===== src/rtl/sprite_rom_arbiter.sv =====
// Round-robin arbiter sharing one falling-edge sprite ROM between pixel requesters.
// Requester 0 can optionally be given fixed top priority.
module sprite_rom_arbiter #(
  parameter int NUM_REQ = 4,
  parameter int ADDR_W  = 10,
  parameter int DATA_W  = 8,
  parameter int PRIO0   = 1
) (
  input  logic                      vga_clk,
  input  logic                      Reset,
  input  logic [NUM_REQ-1:0]        req,
  input  logic [NUM_REQ*ADDR_W-1:0] req_addr,
  output logic [NUM_REQ-1:0]        gnt,
  output logic [ADDR_W-1:0]         rom_address,
  input  logic [DATA_W-1:0]         rom_q,
  output logic [DATA_W-1:0]         rd_data,
  output logic [NUM_REQ-1:0]        rd_valid,
  output logic                      busy
);

  localparam int PTR_W  = $clog2(NUM_REQ);
  localparam bit USE_P0 = (PRIO0 != 0);

  logic [PTR_W-1:0]   ptr_q, ptr_d;
  logic [NUM_REQ-1:0] gnt_q, gnt_d;
  logic [NUM_REQ-1:0] rd_valid_q, rd_valid_d;
  logic [ADDR_W-1:0]  rom_address_q, rom_address_d;
  logic [DATA_W-1:0]  rd_data_q, rd_data_d;

  logic             win_found;
  logic [PTR_W-1:0] win_idx;
  logic [PTR_W:0]   scan_sum;
  logic [PTR_W-1:0] scan_idx;
  logic [PTR_W:0]   nxt_sum;

  // Winner: priority requester 0 first, else wrap-around scan starting at ptr.
  // With priority enabled, index 0 never takes part in the round-robin scan.
  always_comb begin
    win_found = 1'b0;
    win_idx   = '0;
    scan_sum  = '0;
    scan_idx  = '0;
    if (USE_P0 && req[0]) begin
      win_found = 1'b1;
    end else begin
      for (int off = 0; off < NUM_REQ; off++) begin
        scan_sum = {1'b0, ptr_q} + (PTR_W+1)'(off);
        if (scan_sum >= (PTR_W+1)'(NUM_REQ))
          scan_sum = scan_sum - (PTR_W+1)'(NUM_REQ);
        scan_idx = scan_sum[PTR_W-1:0];
        if (!win_found && req[scan_idx] && !(USE_P0 && scan_idx == '0)) begin
          win_found = 1'b1;
          win_idx   = scan_idx;
        end
      end
    end
  end

  // Pointer only advances on round-robin grants; in priority mode it skips 0.
  always_comb begin
    ptr_d   = ptr_q;
    nxt_sum = {1'b0, win_idx} + (PTR_W+1)'(1);
    if (nxt_sum >= (PTR_W+1)'(NUM_REQ))
      nxt_sum = '0;
    if (USE_P0 && nxt_sum == '0)
      nxt_sum = (PTR_W+1)'(1);
    if (win_found && !(USE_P0 && win_idx == '0))
      ptr_d = nxt_sum[PTR_W-1:0];
  end

  always_comb begin
    gnt_d         = '0;
    rom_address_d = rom_address_q;
    for (int i = 0; i < NUM_REQ; i++) begin
      if (win_found && win_idx == PTR_W'(i)) begin
        gnt_d[i]      = 1'b1;
        rom_address_d = req_addr[i*ADDR_W +: ADDR_W];
      end
    end
    rd_valid_d = gnt_q;
    rd_data_d  = (|gnt_q) ? rom_q : rd_data_q;
  end

  always_ff @(posedge vga_clk or posedge Reset) begin
    if (Reset) begin
      ptr_q         <= '0;
      gnt_q         <= '0;
      rom_address_q <= '0;
      rd_valid_q    <= '0;
      rd_data_q     <= '0;
    end else begin
      ptr_q         <= ptr_d;
      gnt_q         <= gnt_d;
      rom_address_q <= rom_address_d;
      rd_valid_q    <= rd_valid_d;
      rd_data_q     <= rd_data_d;
    end
  end

  assign gnt         = gnt_q;
  assign rom_address = rom_address_q;
  assign rd_valid    = rd_valid_q;
  assign rd_data     = rd_data_q;
  assign busy        = (|gnt_q) | (|rd_valid_q);

endmodule

===== config.mk =====
export PLATFORM = ihp-sg13g2
export DESIGN_NAME = sprite_rom_arbiter
export DESIGN_NICKNAME = d
export VERILOG_FILES = /design/src/rtl/sprite_rom_arbiter.sv
export SDC_FILE = /design/constraint.sdc
export NUM_CORES = 1
export LEC_CHECK = 0
export ABC_AREA = 1
export BUFFER_PORTS_ARGS = -buffer_cell sg13g2_buf_2
export CELL_PAD_IN_SITES_DETAIL_PLACEMENT = 1
export CELL_PAD_IN_SITES_GLOBAL_PLACEMENT = 1
export CORE_UTILIZATION = 34
export CTS_CLUSTER_DIAMETER = 150
export DETAILED_ROUTE_END_ITERATION = 16
export PLACE_DENSITY = 0.79
export SYNTH_ARGS = -nofsm -noshare
export SYNTH_HDL_FRONTEND = slang
export SYNTH_SLANG_ARGS = --single-unit

===== constraint.sdc =====
create_clock -name vga_clk -period 1.4 [get_ports vga_clk]
set_clock_uncertainty 0.05 [all_clocks]
set_input_delay 0.14 -clock vga_clk [delete_from_list [all_inputs] [get_ports vga_clk]]
set_output_delay 0.14 -clock vga_clk [all_outputs]
set_load 0.05 [all_outputs]

; Word level (Yosys, flattened, before mapping)
; Cells that the tools add are included.
[word_totals]
n_memories = 0
output_inout_bits = 27
ram_bits = 0
register_bits = 28
rom_bits = 0
inputBits = 54
latchBits = 0
word_cells = 94
[op_classes]
mux = 39
div_mod_pow = 0
n_reduce_logical = 29
mul = 0
n_lt_le_gt_ge = 9
eq_ne = 3
shift = 0
bitwise = 1
addsub = 8
[ops]
columns = cell, n
row1 = $mux W10, 4
row2 = $mux W2, 14
row3 = $mux W1, 16
row4 = $ge A3 B3 Y1 const B, 4
row5 = $logic_and A1 B1 Y1, 12
row6 = $lt A2 B3 Y1 const B, 4
row7 = $logic_not A2 Y1, 5
row8 = $bmux W1 S2, 4
row9 = $logic_not A1 Y1, 8
row10 = $reduce_or A4 Y1, 2
row11 = $sub A2 B1 Y2 const B, 4
row12 = $add A2 B1 Y3 const B, 2
row13 = $add A2 B2 Y3 const B, 2
row14 = $eq A2 B2 Y1 const B, 2
row15 = $reduce_bool A4 Y1, 1
row16 = $ge A2 B3 Y1 const B, 1
row17 = $logic_not A3 Y1, 1
row18 = $mux W3, 1
row19 = $eq A2 B1 Y1 const B, 1
row20 = $or A1 B1 Y1, 1

; Logic depth before layout (Yosys ltp)
; Gate-level depths: netlist of run 1.
[depth]
word_depth = 29
depth_mapped = 17
depth_no_buf = 15

; Worst setup path after synthesis of run 1
; OpenSTA, ideal clock, no wires.
[synth_path]
path_type = reg-to-reg
from = register ptr_q[0]
to = register rom_address_q[7], in the netlist rom_address[7]
setup_time_ns = 0.118
t_arrival_ns = 1.319
n_path_buf = 2
synth_period_minus_slack_ns = 1.487
setup_slack_ns = -0.087
stages_incl_launch_ff = 16
required_time_ns = 1.232
path_cell_list = dfrbpq_1 -> buf_16 -> xor2_1 -> nand2_2 -> nand2b_2 -> nor2_2 -> nand2_2 -> nand3_1 -> nor2_2 -> buf_8 -> nand2_2 -> nand2b_2 -> nand3_1 -> nand2_1 -> nand2_1 -> nand2_1
[synth_between]
elab_chain_len = 28
word_cells_on_any_way = 70
cone_classes = 7 x add/sub / 4 x order compare / 3 x eq/ne / 32 x mux / 24 x reduce/logical
[synth_rtl]
columns = item, line
row1 = start: declaration, 24  ; logic [PTR_W-1:0] ptr_q, ptr_d;
row2 = start signal: assignment, 92  ; ptr_q <= ptr_d;
row3 = $ge A2 B3 Y1 or $sub A2 B1 Y2 (tied branches), "48, 49"
row4 = $mux W2, 48  ; if (scan_sum >= (PTR_W+1)'(NUM_REQ))
row5 = $mux W2, 43  ; if (USE_P0 && req[0]) begin
row6 = $bmux W1 S2 or $logic_not A2 Y1 (tied branches), 51  ; if (!win_found && req[scan_idx] && !(USE_P0 && scan_idx == '0)) begin
row7 = $mux W1 (implied by the code) or $logic_not A1 Y1 (tied branches), 51
row8 = $logic_and A1 B1 Y1, 51
row9 = $mux W1, 51
row10 = $mux W1, 43
row11 = [... 9 more ...], n/a
row12 = $mux W1, 43
row13 = $logic_not A1 Y1, 51
row14 = $logic_and A1 B1 Y1 (2 in series), 51
row15 = $mux W2, 51
row16 = $mux W2, 43
row17 = $eq A2 B1 Y1, 75  ; if (win_found && win_idx == PTR_W'(i)) begin
row18 = $logic_and A1 B1 Y1, 75
row19 = $mux W10 (3 in series), 75
row20 = end signal: assignment, 94  ; rom_address_q <= rom_address_d;
row21 = end: declaration, 27  ; logic [ADDR_W-1:0] rom_address_q, rom_address_d;
; Several ways; a longest one is shown, not always the timed one. The select of a mux whose other input is x is not followed.
; A chain may end at the register's enable or synchronous reset.

; Final worst setup path of run 1
; Ends and elaborated chain as after synthesis.

==> key figures, run 1 <==
Status
  • Outcome: finished with violations
  • Failing checks: negative setup slack

Clocking
  • Sink Count: 28
  • H-tree Lvls: 2
  • Cts bufs inserted: 5
  • Root Buffer: buf_4
  • Skew-Pair Late Insertion Delay: 0.19 ns
  • Cts hold-fix bufs: 0
  • Clock Tree Buf Depth: 2
  • TritonCTS clock tree: done
  • Worst-path clk slew: 0.05 ns

Place
  • DPL Wire Length: 7.107 mm
  • Placer's final routability congestion estimate: 0.4991
  • Port Buffers: 80
  • Placed cell count: 340

Setup path
  • Crit start category: register
  • Worst-path maximum fanout: 7
  • Worst Setup SP: ptr_q[0]
  • Worst EP arrival: 1.76 ns
  • Worst EP required: 1.44 ns
  • CP endpoint kind: register
  • Worst r2r src: ptr_q[0]
  • Max stage delay on crit path: 0.28 ns
  • Reg-to-reg slack, setup: -0.32 ns
  • Slowest CP cell: dfrbpq_2
  • CP dominant cell by count: nand2_2
  • CP Cell Sequence: xor2_1 > nand2_2 > nand2b_2 > nor2_2 > nand3_1 > buf_2 > a21oi_2 > nand2_2 > buf_8 > nand2b_2 > nand3_1 > nand2_1 > nand2_2 > nand2_2
  • Crit path kind: register to register

Route
  • Initial DRT Pass Iterations: 4
  • Residual DRC: 0
  • Via-to-Cell Ratio: 5.235
  • Final wirelength: 9.278 mm
  • Metal2 WL: 5.156 mm
  • DRT iter0 DRCs: 90
  • DR WL Metal3: 4.020 mm
  • Via count: 1937
  • DRT antenna net count: 0
  • Post-DR wirelength/cell: 25.08 µm
  • WL Metal4: 100 µm

Yosys
  • Yosys cell types: 25
  • Post-Syn Instances: 220
  • Mapped Avg Cell Area: 14.66 µm²
  • Fraction of the yosys area taken by sequential cells: 42.54%
  • Syn Nets: 274
  • Mapped cell area: 0.003224 mm²
  • Seq cells post-synth: 28
  • Yosys synthesis warning count: 1

GRT
  • Remaining global-route overflow: 0
  • Total GRT Usage: 7.054%
  • First-pass GRT wire length: 13.93 mm
  • Number of antenna violations at the first check in global routing: 0
  • Pin count of the biggest net entering global routing: 9
  • Number of global-route vias before repair: 2059

Floorplanning
  • Tap cell count: 0
  • Die width: 132.4 µm
  • # IOs: 81
  • CORE AREA: 0.009163 mm²
  • Total die area: 0.01752 mm²
  • # rows: 25
  • Starting Density: 35.19%
  • Die height: 132.4 µm

Timing
  • # setup viols final: 15
  • Fmax: 0.5816 GHz
  • Shortest period the worst path allows: 1.719 ns
  • Slew Limit Fails: 0
  • Tcrit/Tclk final: 122.8%
  • RSZ-0062 raised after global routing: yes
  • Final WS setup: -0.3193 ns
  • Max-fanout violation count: 0
  • Max-slew headroom: 90.94%
  • Slew @ Worst Pin: 0.2273 ns
  • Hold Violations, Final: 0

Hold path
  • Worst hold path type: input pin to register
  • Min-delay src: rom_q[2]

Run
  • Max Cap Viol: 0

Power and ir drop
  • Power per standard cell area: 1092 mW/mm²
  • Peak supply drop: 16350 µV
  • Lkg Pwr: 270.1 nW

Layout
  • Nets: 423
  • Ant diodes: 0
  • Fin util: 50.61%
  • Area Overhead vs Synth: 43.84%
  • Share of cells above drive strength 1: 43.24%
  • Finished Layout Cells: 370
==> layout by cell type, fill, tap and decap left out, drive strengths merged <==
cell | synthesis | routed
xnor2 | 1 | 1
nor3 | 2 | 2
dfrbpq | 28 | 28
nor2b | 1 | 1
nor2 | 9 | 9
xor2 | 1 | 1
buf | 9 | 161
a21oi | 23 | 23
nand2b | 12 | 12
nand4 | 1 | 1
nor4 | 2 | 2
nand2 | 66 | 66
mux2 | 8 | 8
nand3 | 26 | 26
inv | 26 | 26
o21ai | 3 | 3
==> power by group <==
group	internal (W)	switching [W]
registers	0.00150	0.000128
clock network	0.000156	0.000169
logic	0.00130	0.00181
total	0.00296	0.00210
==> worst max-delay path: cells and delay by family (launching register included) <==
kind / cells / cell delay (ns)
and+or+nand+nor: 10 / 0.80
AOI/OAI and AO/OA: 1 / 0.10
buffers and inverters: 2 / 0.24
xor gates and xnor gates: 1 / 0.15
DFF: 1 / 0.28
==> kinds of logic after synthesis <==
logic type / count (synthesis) / share of synthesized area (%)
buffers and inverters: 37 / 11.59
xor gates and xnor gates: 2 / 0.9004
DFF: 28 / 42.54
muxes: 8 / 4.502
and+or+nand+nor: 119 / 32.64
AOI/OAI and AO/OA: 26 / 7.822
==> final cells by class <==
type,instances,area (µm²)
Inverter,26,156.0
Clock buffer,8,94.35
Sequential cell,28,1375
Multi-Input combinational cell,155,1577
Timing Repair Buffer,153,1435
Fill cell,692,4525
==> routing by layer <==
layer | part of all wire (%) | track usage, %
Metal5 | 0 | 0
Metal4 | 1.1 | 0
Metal3 | 43 | 10.63
Metal2 | 56 | 18.57
==> Yosys cell counts <==
library cell	count	share of area, %
inv_1	25	4.2
a21oi_1	20	5.6
nand2_2	8	2.7
nand2_1	58	13
xor2_1	1	0.45
dlygate4sd2_1	2	0.90
buf_1	1	0.23
buf_16	1	1.4
nand2b_2	11	5.0
nand4_1	1	0.34
dfrbpq_1	28	43
nor2_2	4	1.4
mux2_1	8	4.5
nor3_1	2	0.56
nor4_1	2	0.68
nor2_1	5	1.1
inv_8	1	0.56
nor2b_1	1	0.28
buf_8	4	2.9
a21oi_2	3	1.4
buf_4	3	1.4
nand2b_1	1	0.28
nand3_1	26	7.3
xnor2_1	1	0.45
o21ai_1	3	0.84
==> repair_timing <==
item | in CTS | in global routing
setup buffers | 20 | 6
gates resized for setup | 14 | 29
setup endpoints to repair | 11 | 15
pin swaps | 5 | 14
==> sequential cells by signal, indices dropped and copies added (netlist names) <==
name and count:
rd_data 8, ptr_q 2, gnt 4, rd_valid 4, rom_address 10
==> stage by stage <==
step | hold WS, ns | setup slack, ns | cell area (µm²) | TNS [ns] | power, W
final | 0.08727 | -0.3193 | 4638 | -3.100 | 0.005064
after global routing | 0.07069 | -0.4379 | 4638 | -4.724 | 0.005397
after CTS | 0.08567 | -0.1710 | 4507 | -1.600 | 0.004763
after detailed placement | 0.1596 | -0.1924 | 4184 | -1.630 | 0.004157
after global placement | 0.1597 | -0.1439 | 4184 | -1.291 | 0.004087
after floorplan | 0.1222 | -0.05809 | 3235 | -0.5233 | 0.003441
==> final timing paths <==
check | cells after the start | end
setup / recovery | 14 | rom_address[7]
min in group asynchronous | 2 | rom_address[8]
hold reg to reg | 0 | rd_valid[1]
setup reg to reg | 14 | rom_address[7]
hold / removal | 2 | rd_data[2]
max in group asynchronous | 3 | rom_address[2]
No activity file was read; power rests on OpenSTA's default activity.
==> inputs of run 2 (changes only) <==
- CORE_UTILIZATION: 34 -> 37
- PLACE_DENSITY: 0.79 -> 0.82
- clock period: 1.4 -> 1.7 ns (I/O delays scaled with it)
==> run 2 against run 1 <==
  * The flow still finishes with violations (negative setup slack)
  * Non-clock buffer count decreased by 26
  * Sequential power fell by 17%
  * Sequential cell count is the same
  * Combinational power down 30%
  * Sequential share of layout area is 2.5 points higher
  * Maximum frequency is 0.49% lower
  * Critical path type unchanged
  * First-iteration DRC count down 20%
  * Die area fell by 6.0%
  * Critical path depth grew 2
==> key figures, run 2 (synthesis results as in run 1) <==
Status
  • Outcome: finished with violations
  • Failing checks: negative setup slack

Setup path
  • Reg-to-reg slack, setup: -0.03 ns (+0.29 ns)
  • FF-to-FF End: rom_address[3]
  • Worst-path maximum fanout: 8 (+1)
  • Worst reg2reg path depth: 16 (+2)
  • Worst EP arrival: 1.76 ns (about the same)
  • Crit path kind: register to register
  • Crit start category: register
  • Worst EP required: 1.73 ns (+0.29 ns)
  • CP endpoint kind: register
  • Worst r2r src: ptr_q[0]

Power and ir drop
  • Peak supply drop: 7313 µV (-55%)
  • Lkg Pwr: 247.9 nW (-8.2%)
  • Power per standard cell area: 877.0 mW/mm² (-20%)

Clocking
  • Skew-Pair Late Insertion Delay: 0.19 ns (about the same)
  • Clock Tree Buf Depth: 2 (unchanged)
  • H-tree Lvls: 2 (unchanged)
  • Sink Count: 28 (unchanged)
  • Cts hold-fix bufs: 0 (unchanged)
  • TritonCTS clock tree: done
  • Cts bufs inserted: 5 (unchanged)
  • Root Buffer: buf_4
  • Worst-path clk slew: 0.05 ns (about the same)

GRT
  • Total GRT Usage: 6.626% (-0.43 points)
  • Number of antenna violations at the first check in global routing: 0 (unchanged)
  • Remaining global-route overflow: 0 (unchanged)
  • First-pass GRT wire length: 11.79 mm (-15%)
  • Number of global-route vias before repair: 1837 (-11%)
  • Pin count of the biggest net entering global routing: 9 (unchanged)

Route
  • Initial DRT Pass Iterations: 4 (unchanged)
  • DR WL Metal3: 3.447 mm (-14%)
  • Final wirelength: 8.304 mm (-10%)
  • Post-DR wirelength/cell: 24.35 µm (-2.9%)
  • Metal2 WL: 4.759 mm (-7.7%)
  • WL Metal4: 97 µm (-3.0%)
  • DRT antenna net count: 0 (unchanged)
  • Residual DRC: 0 (unchanged)
  • DRT iter0 DRCs: 72 (-20%)
  • Via-to-Cell Ratio: 5.188 (-0.91%)
  • Via count: 1769 (-8.7%)

Run
  • Max Cap Viol: 0 (unchanged)

Floorplanning
  • Total die area: 0.01647 mm² (-6.0%)
  • # rows: 24 (-4.0%)
  • Die width: 128.4 µm (-3.0%)
  • Die height: 128.4 µm (-3.0%)
  • CORE AREA: 0.008404 mm² (-8.3%)
  • # IOs: 81 (unchanged)
  • Starting Density: 38.36% (+3.2 points)
  • Tap cell count: 0 (unchanged)

Timing
  • Fmax: 0.5788 GHz (-0.49%)
  • TNS Setup: -0.07553 ns (+3.024 ns)
  • Slew @ Worst Pin: 0.3128 ns (+0.08554 ns)
  • Max-slew headroom: 87.52% (-3.4 points)
  • Final WS setup: -0.02777 ns (+0.2916 ns)
  • Tcrit/Tclk final: 101.6% (-21 points)
  • RSZ-0062 raised after global routing: yes
  • Max-fanout violation count: 0 (unchanged)
  • Hold Violations, Final: 0 (unchanged)
  • # setup viols final: 4 (-11)
  • Shortest period the worst path allows: 1.728 ns (+0.008437 ns)
  • Slew Limit Fails: 0 (unchanged)

Layout
  • Most common cell after layout, fill and taps aside: buf_2
  • Fillers: 622 (-10%)
  • Ant diodes: 0 (unchanged)
  • Number of flip-flops in the largest register: 10 (unchanged)
  • Share of cells above drive strength 1: 38.71% (-4.5 points)
  • Nets: 397 (-6.1%)
  • Area Overhead vs Synth: 32.75%
  • Most frequent cells in the layout: 84 x buf_2, 53 x nand2_1, 35 x buf_1, 26 x nand3_1, 26 x dfrbpq_1

Place
  • Placer's final routability congestion estimate: 0.4887 (-2.1%)
  • Port Buffers: 80 (unchanged)
  • Post-Place Worst Slack: -0.1342 ns (+0.05816 ns)
  • DPL Wire Length: 6.796 mm (-4.4%)

Hold path
  • Worst hold path type: input pin to register
  • Hold Path Depth: 1 (-1)
  • Min-delay src: req[0]
  • Hold Path Sink: gnt[0]
run 2: final cells by class:
class | instances | area [µm²] | share of cell area (%)
Clock buffer | 5 | 72.58 | 1.696
Timing Repair Buffer | 127 | 1178 | 27.51
Multi-Input combinational cell | 155 | 1501 | 35.06
Sequential cell | 28 | 1375 | 32.13
Inverter | 26 | 154.2 | 3.603
run 2: report_power, final:
| group | switching (W) | total, W | internal, W |
|---|---|---|---|
| registers | 0.000110 | 0.00135 | 0.00124 |
| logic | 0.00131 | 0.00217 | 0.000858 |
| clock network | 0.000129 | 0.000238 | 0.000109 |
run 2: worst max-delay path by stage:
stage          startpoint             end  slack [ns]
4_1_cts          ptr_q[0]  rom_address[1]       0.003
5_1_grt          ptr_q[0]  rom_address[1]       -0.18
6_report         ptr_q[0]  rom_address[3]       -0.03
2_1_floorplan    ptr_q[0]  rom_address[7]        0.21
3_5_place_dp     ptr_q[0]  rom_address[1]       -0.13
3_3_place_gp     ptr_q[0]  rom_address[1]       -0.07
run 2: critical path, stage by stage (launching register included):
cell and delay [ns]:
dfrbpq_2 0.27, buf_1 0.11, xnor2_1 0.12, nand2_1 0.07, o21ai_1 0.08, nand3_1 0.15
buf_1 0.10, nor2_2 0.06, nor2_2 0.06, buf_2 0.09, nor2_2 0.10, buf_2 0.11
buf_8 0.08, a21oi_1 0.03, nand2_1 0.05, nand2_1 0.05, nand2_1 0.03
run 2: what timing repair did:
item                                   4_1_cts  5_1_grt
setup buffers                                1       25
resized for setup                            4       12
pin swaps                                    2       10
endpoints found under the hold margin        0        0
cloned                                       0        0
setup endpoints to repair                   10       10
run 2: metrics by stage:
| stage | power, W | util [%] | std cells | hold WS [ns] | cell area (µm²) |
|---|---|---|---|---|---|
| 4_1_cts | 0.003504 | 48.01 | 316 | 0.04065 | 4035 |
| 2_1_floorplan | 0.002819 | - | 220 | 0.1522 | 3224 |
| 3_3_place_gp | 0.003196 | 46.98 | 310 | 0.1594 | 3948 |
| 5_1_grt | 0.004035 | 50.93 | 341 | 0.03426 | 4280 |
| 3_5_place_dp | 0.003248 | 46.98 | 310 | 0.1628 | 3948 |
| 6_report | 0.003754 | 50.93 | 341 | 0.04982 | 4280 |
run 2: layer usage:
layer	global-route usage, %	vias up	share of wire [%]
Metal1	-	971	-
Metal2	17.06	784	57
Metal3	10.23	14	42
Metal4	0	0	1.2
Metal5	0	-	0
==> inputs of run 3 (changes only) <==
- clock period: 1.7 -> 1.77 ns (I/O delays scaled with it)
==> run 3 against run 2 <==
  * The flow now finishes without violations
  * Final area fell by 4.3%
  * Setup slack gained 0.15 ns
  * Cell count is 5.3% lower
  * Clock power fell by 3%
  * Sequential power shrank 4%
  * First-iteration DRC count is 76% higher
  * Non-clock buffer count decreased by 18
  * Critical endpoint unchanged
  * Largest cell class unchanged
  * Highest routed layer unchanged
==> key figures, run 3 (synthesis results as in run 1) <==
Status
  • Outcome: finished clean

Route
  • Residual DRC: 0 (unchanged)
  • Post-DR wirelength/cell: 24.93 µm (+2.4%)
  • Via-to-Cell Ratio: 5.282 (+1.8%)
  • Initial DRT Pass Iterations: 4 (unchanged)
  • Via count: 1706 (-3.6%)
  • DRT iter0 DRCs: 127 (+76%)
  • DRT antenna net count: 0 (unchanged)
  • Final wirelength: 8.051 mm (-3.0%)

Power and ir drop
  • Power per standard cell area: 833.6 mW/mm² (-4.9%)
  • Sw frac: 41.61% (+0.43 points)
  • Portion of total power attributed to sequential cells: 37.8% (+1.8 points)
  • Net Switching: 0.001421 W (-8.1%)
  • Peak supply drop: 6374 µV (-13%)
  • Internal: 0.001994 W (-9.7%)
  • Lkg Pwr: 258.2 nW (+4.2%)
  • Combinational fraction of design power: 55.4% (-2.3 points)
  • Clk pwr share: 6.8% (+0.5 points)

Layout
  • Nets: 379 (-4.5%)
  • Fin util: 48.75% (-2.2 points)
  • Share of cells above drive strength 1: 39.01% (+0.30 points)
  • Most common cell after layout, fill and taps aside: buf_2
  • Number of flip-flops in the largest register: 10 (unchanged)
  • Finished Layout Cells: 323 (-5.3%)
  • Ant diodes: 0 (unchanged)
  • Fillers: 629 (+1.1%)
  • Area Overhead vs Synth: 27.07%
  • Most frequent cells in the layout: 85 x buf_2, 57 x nand2_1, 26 x nand3_1, 26 x dfrbpq_1, 25 x inv_1

Clocking
  • Sink Count: 28 (unchanged)
  • Root Buffer: buf_4
  • TritonCTS clock tree: done
  • Skew-Pair Late Insertion Delay: 0.19 ns (about the same)
  • Worst-path clk slew: 0.05 ns (about the same)
  • H-tree Lvls: 2 (unchanged)
  • Clock Tree Buf Depth: 2 (unchanged)
  • Cts bufs inserted: 5 (unchanged)

Place
  • Port Buffers: 80 (unchanged)
  • Placed cell count: 307 (-0.97%)
  • Placer's final routability congestion estimate: 0.4955 (+1.4%)
  • DPL Wire Length: 6.745 mm (-0.76%)

Timing
  • Max-slew headroom: 84.35% (-3.2 points)
  • Shortest period the worst path allows: 1.646 ns (-0.08141 ns)
  • Hold Violations, Final: 0 (unchanged)
  • # setup viols final: 0 (-4)
  • Max-fanout violation count: 0 (unchanged)
  • Fmax: 0.6074 GHz (+4.9%)
  • Slew Limit Fails: 0 (unchanged)
  • Tcrit/Tclk final: 93.01% (-8.6 points)
  • Slew @ Worst Pin: 0.3925 ns (+0.07963 ns)

GRT
  • Number of global-route vias before repair: 1840 (+0.16%)
  • Total GRT Usage: 6.518% (-0.11 points)
  • Pin count of the biggest net entering global routing: 9 (unchanged)
  • Remaining global-route overflow: 0 (unchanged)
  • First-pass GRT wire length: 11.81 mm (+0.19%)
  • Number of antenna violations at the first check in global routing: 0 (unchanged)

Floorplanning
  • # rows: 24 (unchanged)
  • # IOs: 81 (unchanged)
  • Die width: 128.4 µm (unchanged)
  • CORE AREA: 0.008404 mm² (unchanged)
  • Tap cell count: 0 (unchanged)
  • Starting Density: 38.36% (unchanged)
  • Die height: 128.4 µm (unchanged)
  • Total die area: 0.01647 mm² (unchanged)

Setup path
  • Crit path kind: register to register
  • Worst EP arrival: 1.67 ns (-0.09 ns)
  • CP endpoint kind: register
  • Worst-path maximum fanout: 8 (unchanged)
  • Worst EP required: 1.80 ns (+0.07 ns)
  • Crit start category: register

Run
  • Max Cap Viol: 0 (unchanged)

Hold path
  • Worst hold path type: input pin to register
## run 3: cell types whose count changed in the layout (fill, tap and decap cells not counted), sizes merged
cell,before,now
buf,132,114
## run 3: through the flow
stage / cell area (µm²) / setup TNS [ns] / power, W / hold WS, ns / setup WS [ns]
detailed placement: 3917 / -0.0007621 / 0.003074 / 0.1632 / -0.0007621
CTS: 3993 / 0 / 0.003319 / 0.04434 / 0.03568
global placement: 3917 / 0 / 0.003023 / 0.1599 / 0.07138
global route: 4097 / -0.08457 / 0.003643 / 0.03033 / -0.02382
finish: 4097 / 0 / 0.003415 / 0.05300 / 0.1236
floorplan: 3224 / 0 / 0.002708 / 0.1592 / 0.2827
## run 3: worst paths after layout
path | end | start | slack, ns | cells past startpoint
worst max register to register | rom_address[3] | ptr_q[1] | 0.12 | 12
worst min-delay path | gnt[0] | req[0] | 0.05 | 1
max in group asynchronous | rd_valid[0] | Reset | 1.14 | 3
min in group asynchronous | rd_data[4] | Reset | 0.26 | 2
worst max-delay path | rom_address[3] | ptr_q[1] | 0.12 | 12
worst min register to register | rd_valid[0] | gnt[0] | 0.17 | 0
## run 3: repair_timing
item	in CTS	in global routing
endpoints found under the hold margin	0	0
gates cloned	0	0
setup buffers	0	11
hold buffers	0	0
resized for setup	2	8
pin swaps	0	6
setup endpoints to repair	5	10
## run 3: critical path, cell delays in order (launching register included)
cell and delay, ns:
dfrbpq_2 0.23, buf_2 0.13, nand2_1 0.10, o21ai_1 0.19, nand3_1 0.21, nand2_1 0.08
nand2_2 0.09, nand3_1 0.11, buf_8 0.11, nand3_1 0.10, nand2_1 0.05, nand2_1 0.06
nand2_1 0.03
## run 3: final cells by class
type                    instances  area (µm²)  area share, %
multi-input cells             155        1486          36.27
flip-flops and latches         28        1375          33.57
repair buffers                109        1009          24.62
inverters                      26       154.2          3.764
clock buffers                   5       72.58          1.771
## run 3: per-layer routing
metal / vias to the layer above / track usage [%] / routed length [µm]
Metal4: 0 / 0 / 138
Metal2: 758 / 17.99 / 4702
Metal5: - / 0 / 0
Metal1: 929 / - / -
Metal3: 19 / 9.145 / 3211
## run 3: power by group through the flow
stage | Sequential (W) | Clock, W | Combinational, W
floorplan | 0.00159 | 0 | 0.00112
global placement | 0.00129 | 0 | 0.00173
detailed placement | 0.00130 | 0 | 0.00177
CTS | 0.00129 | 0.000237 | 0.00179
global route | 0.00131 | 0.000262 | 0.00207
finish | 0.00129 | 0.000231 | 0.00189
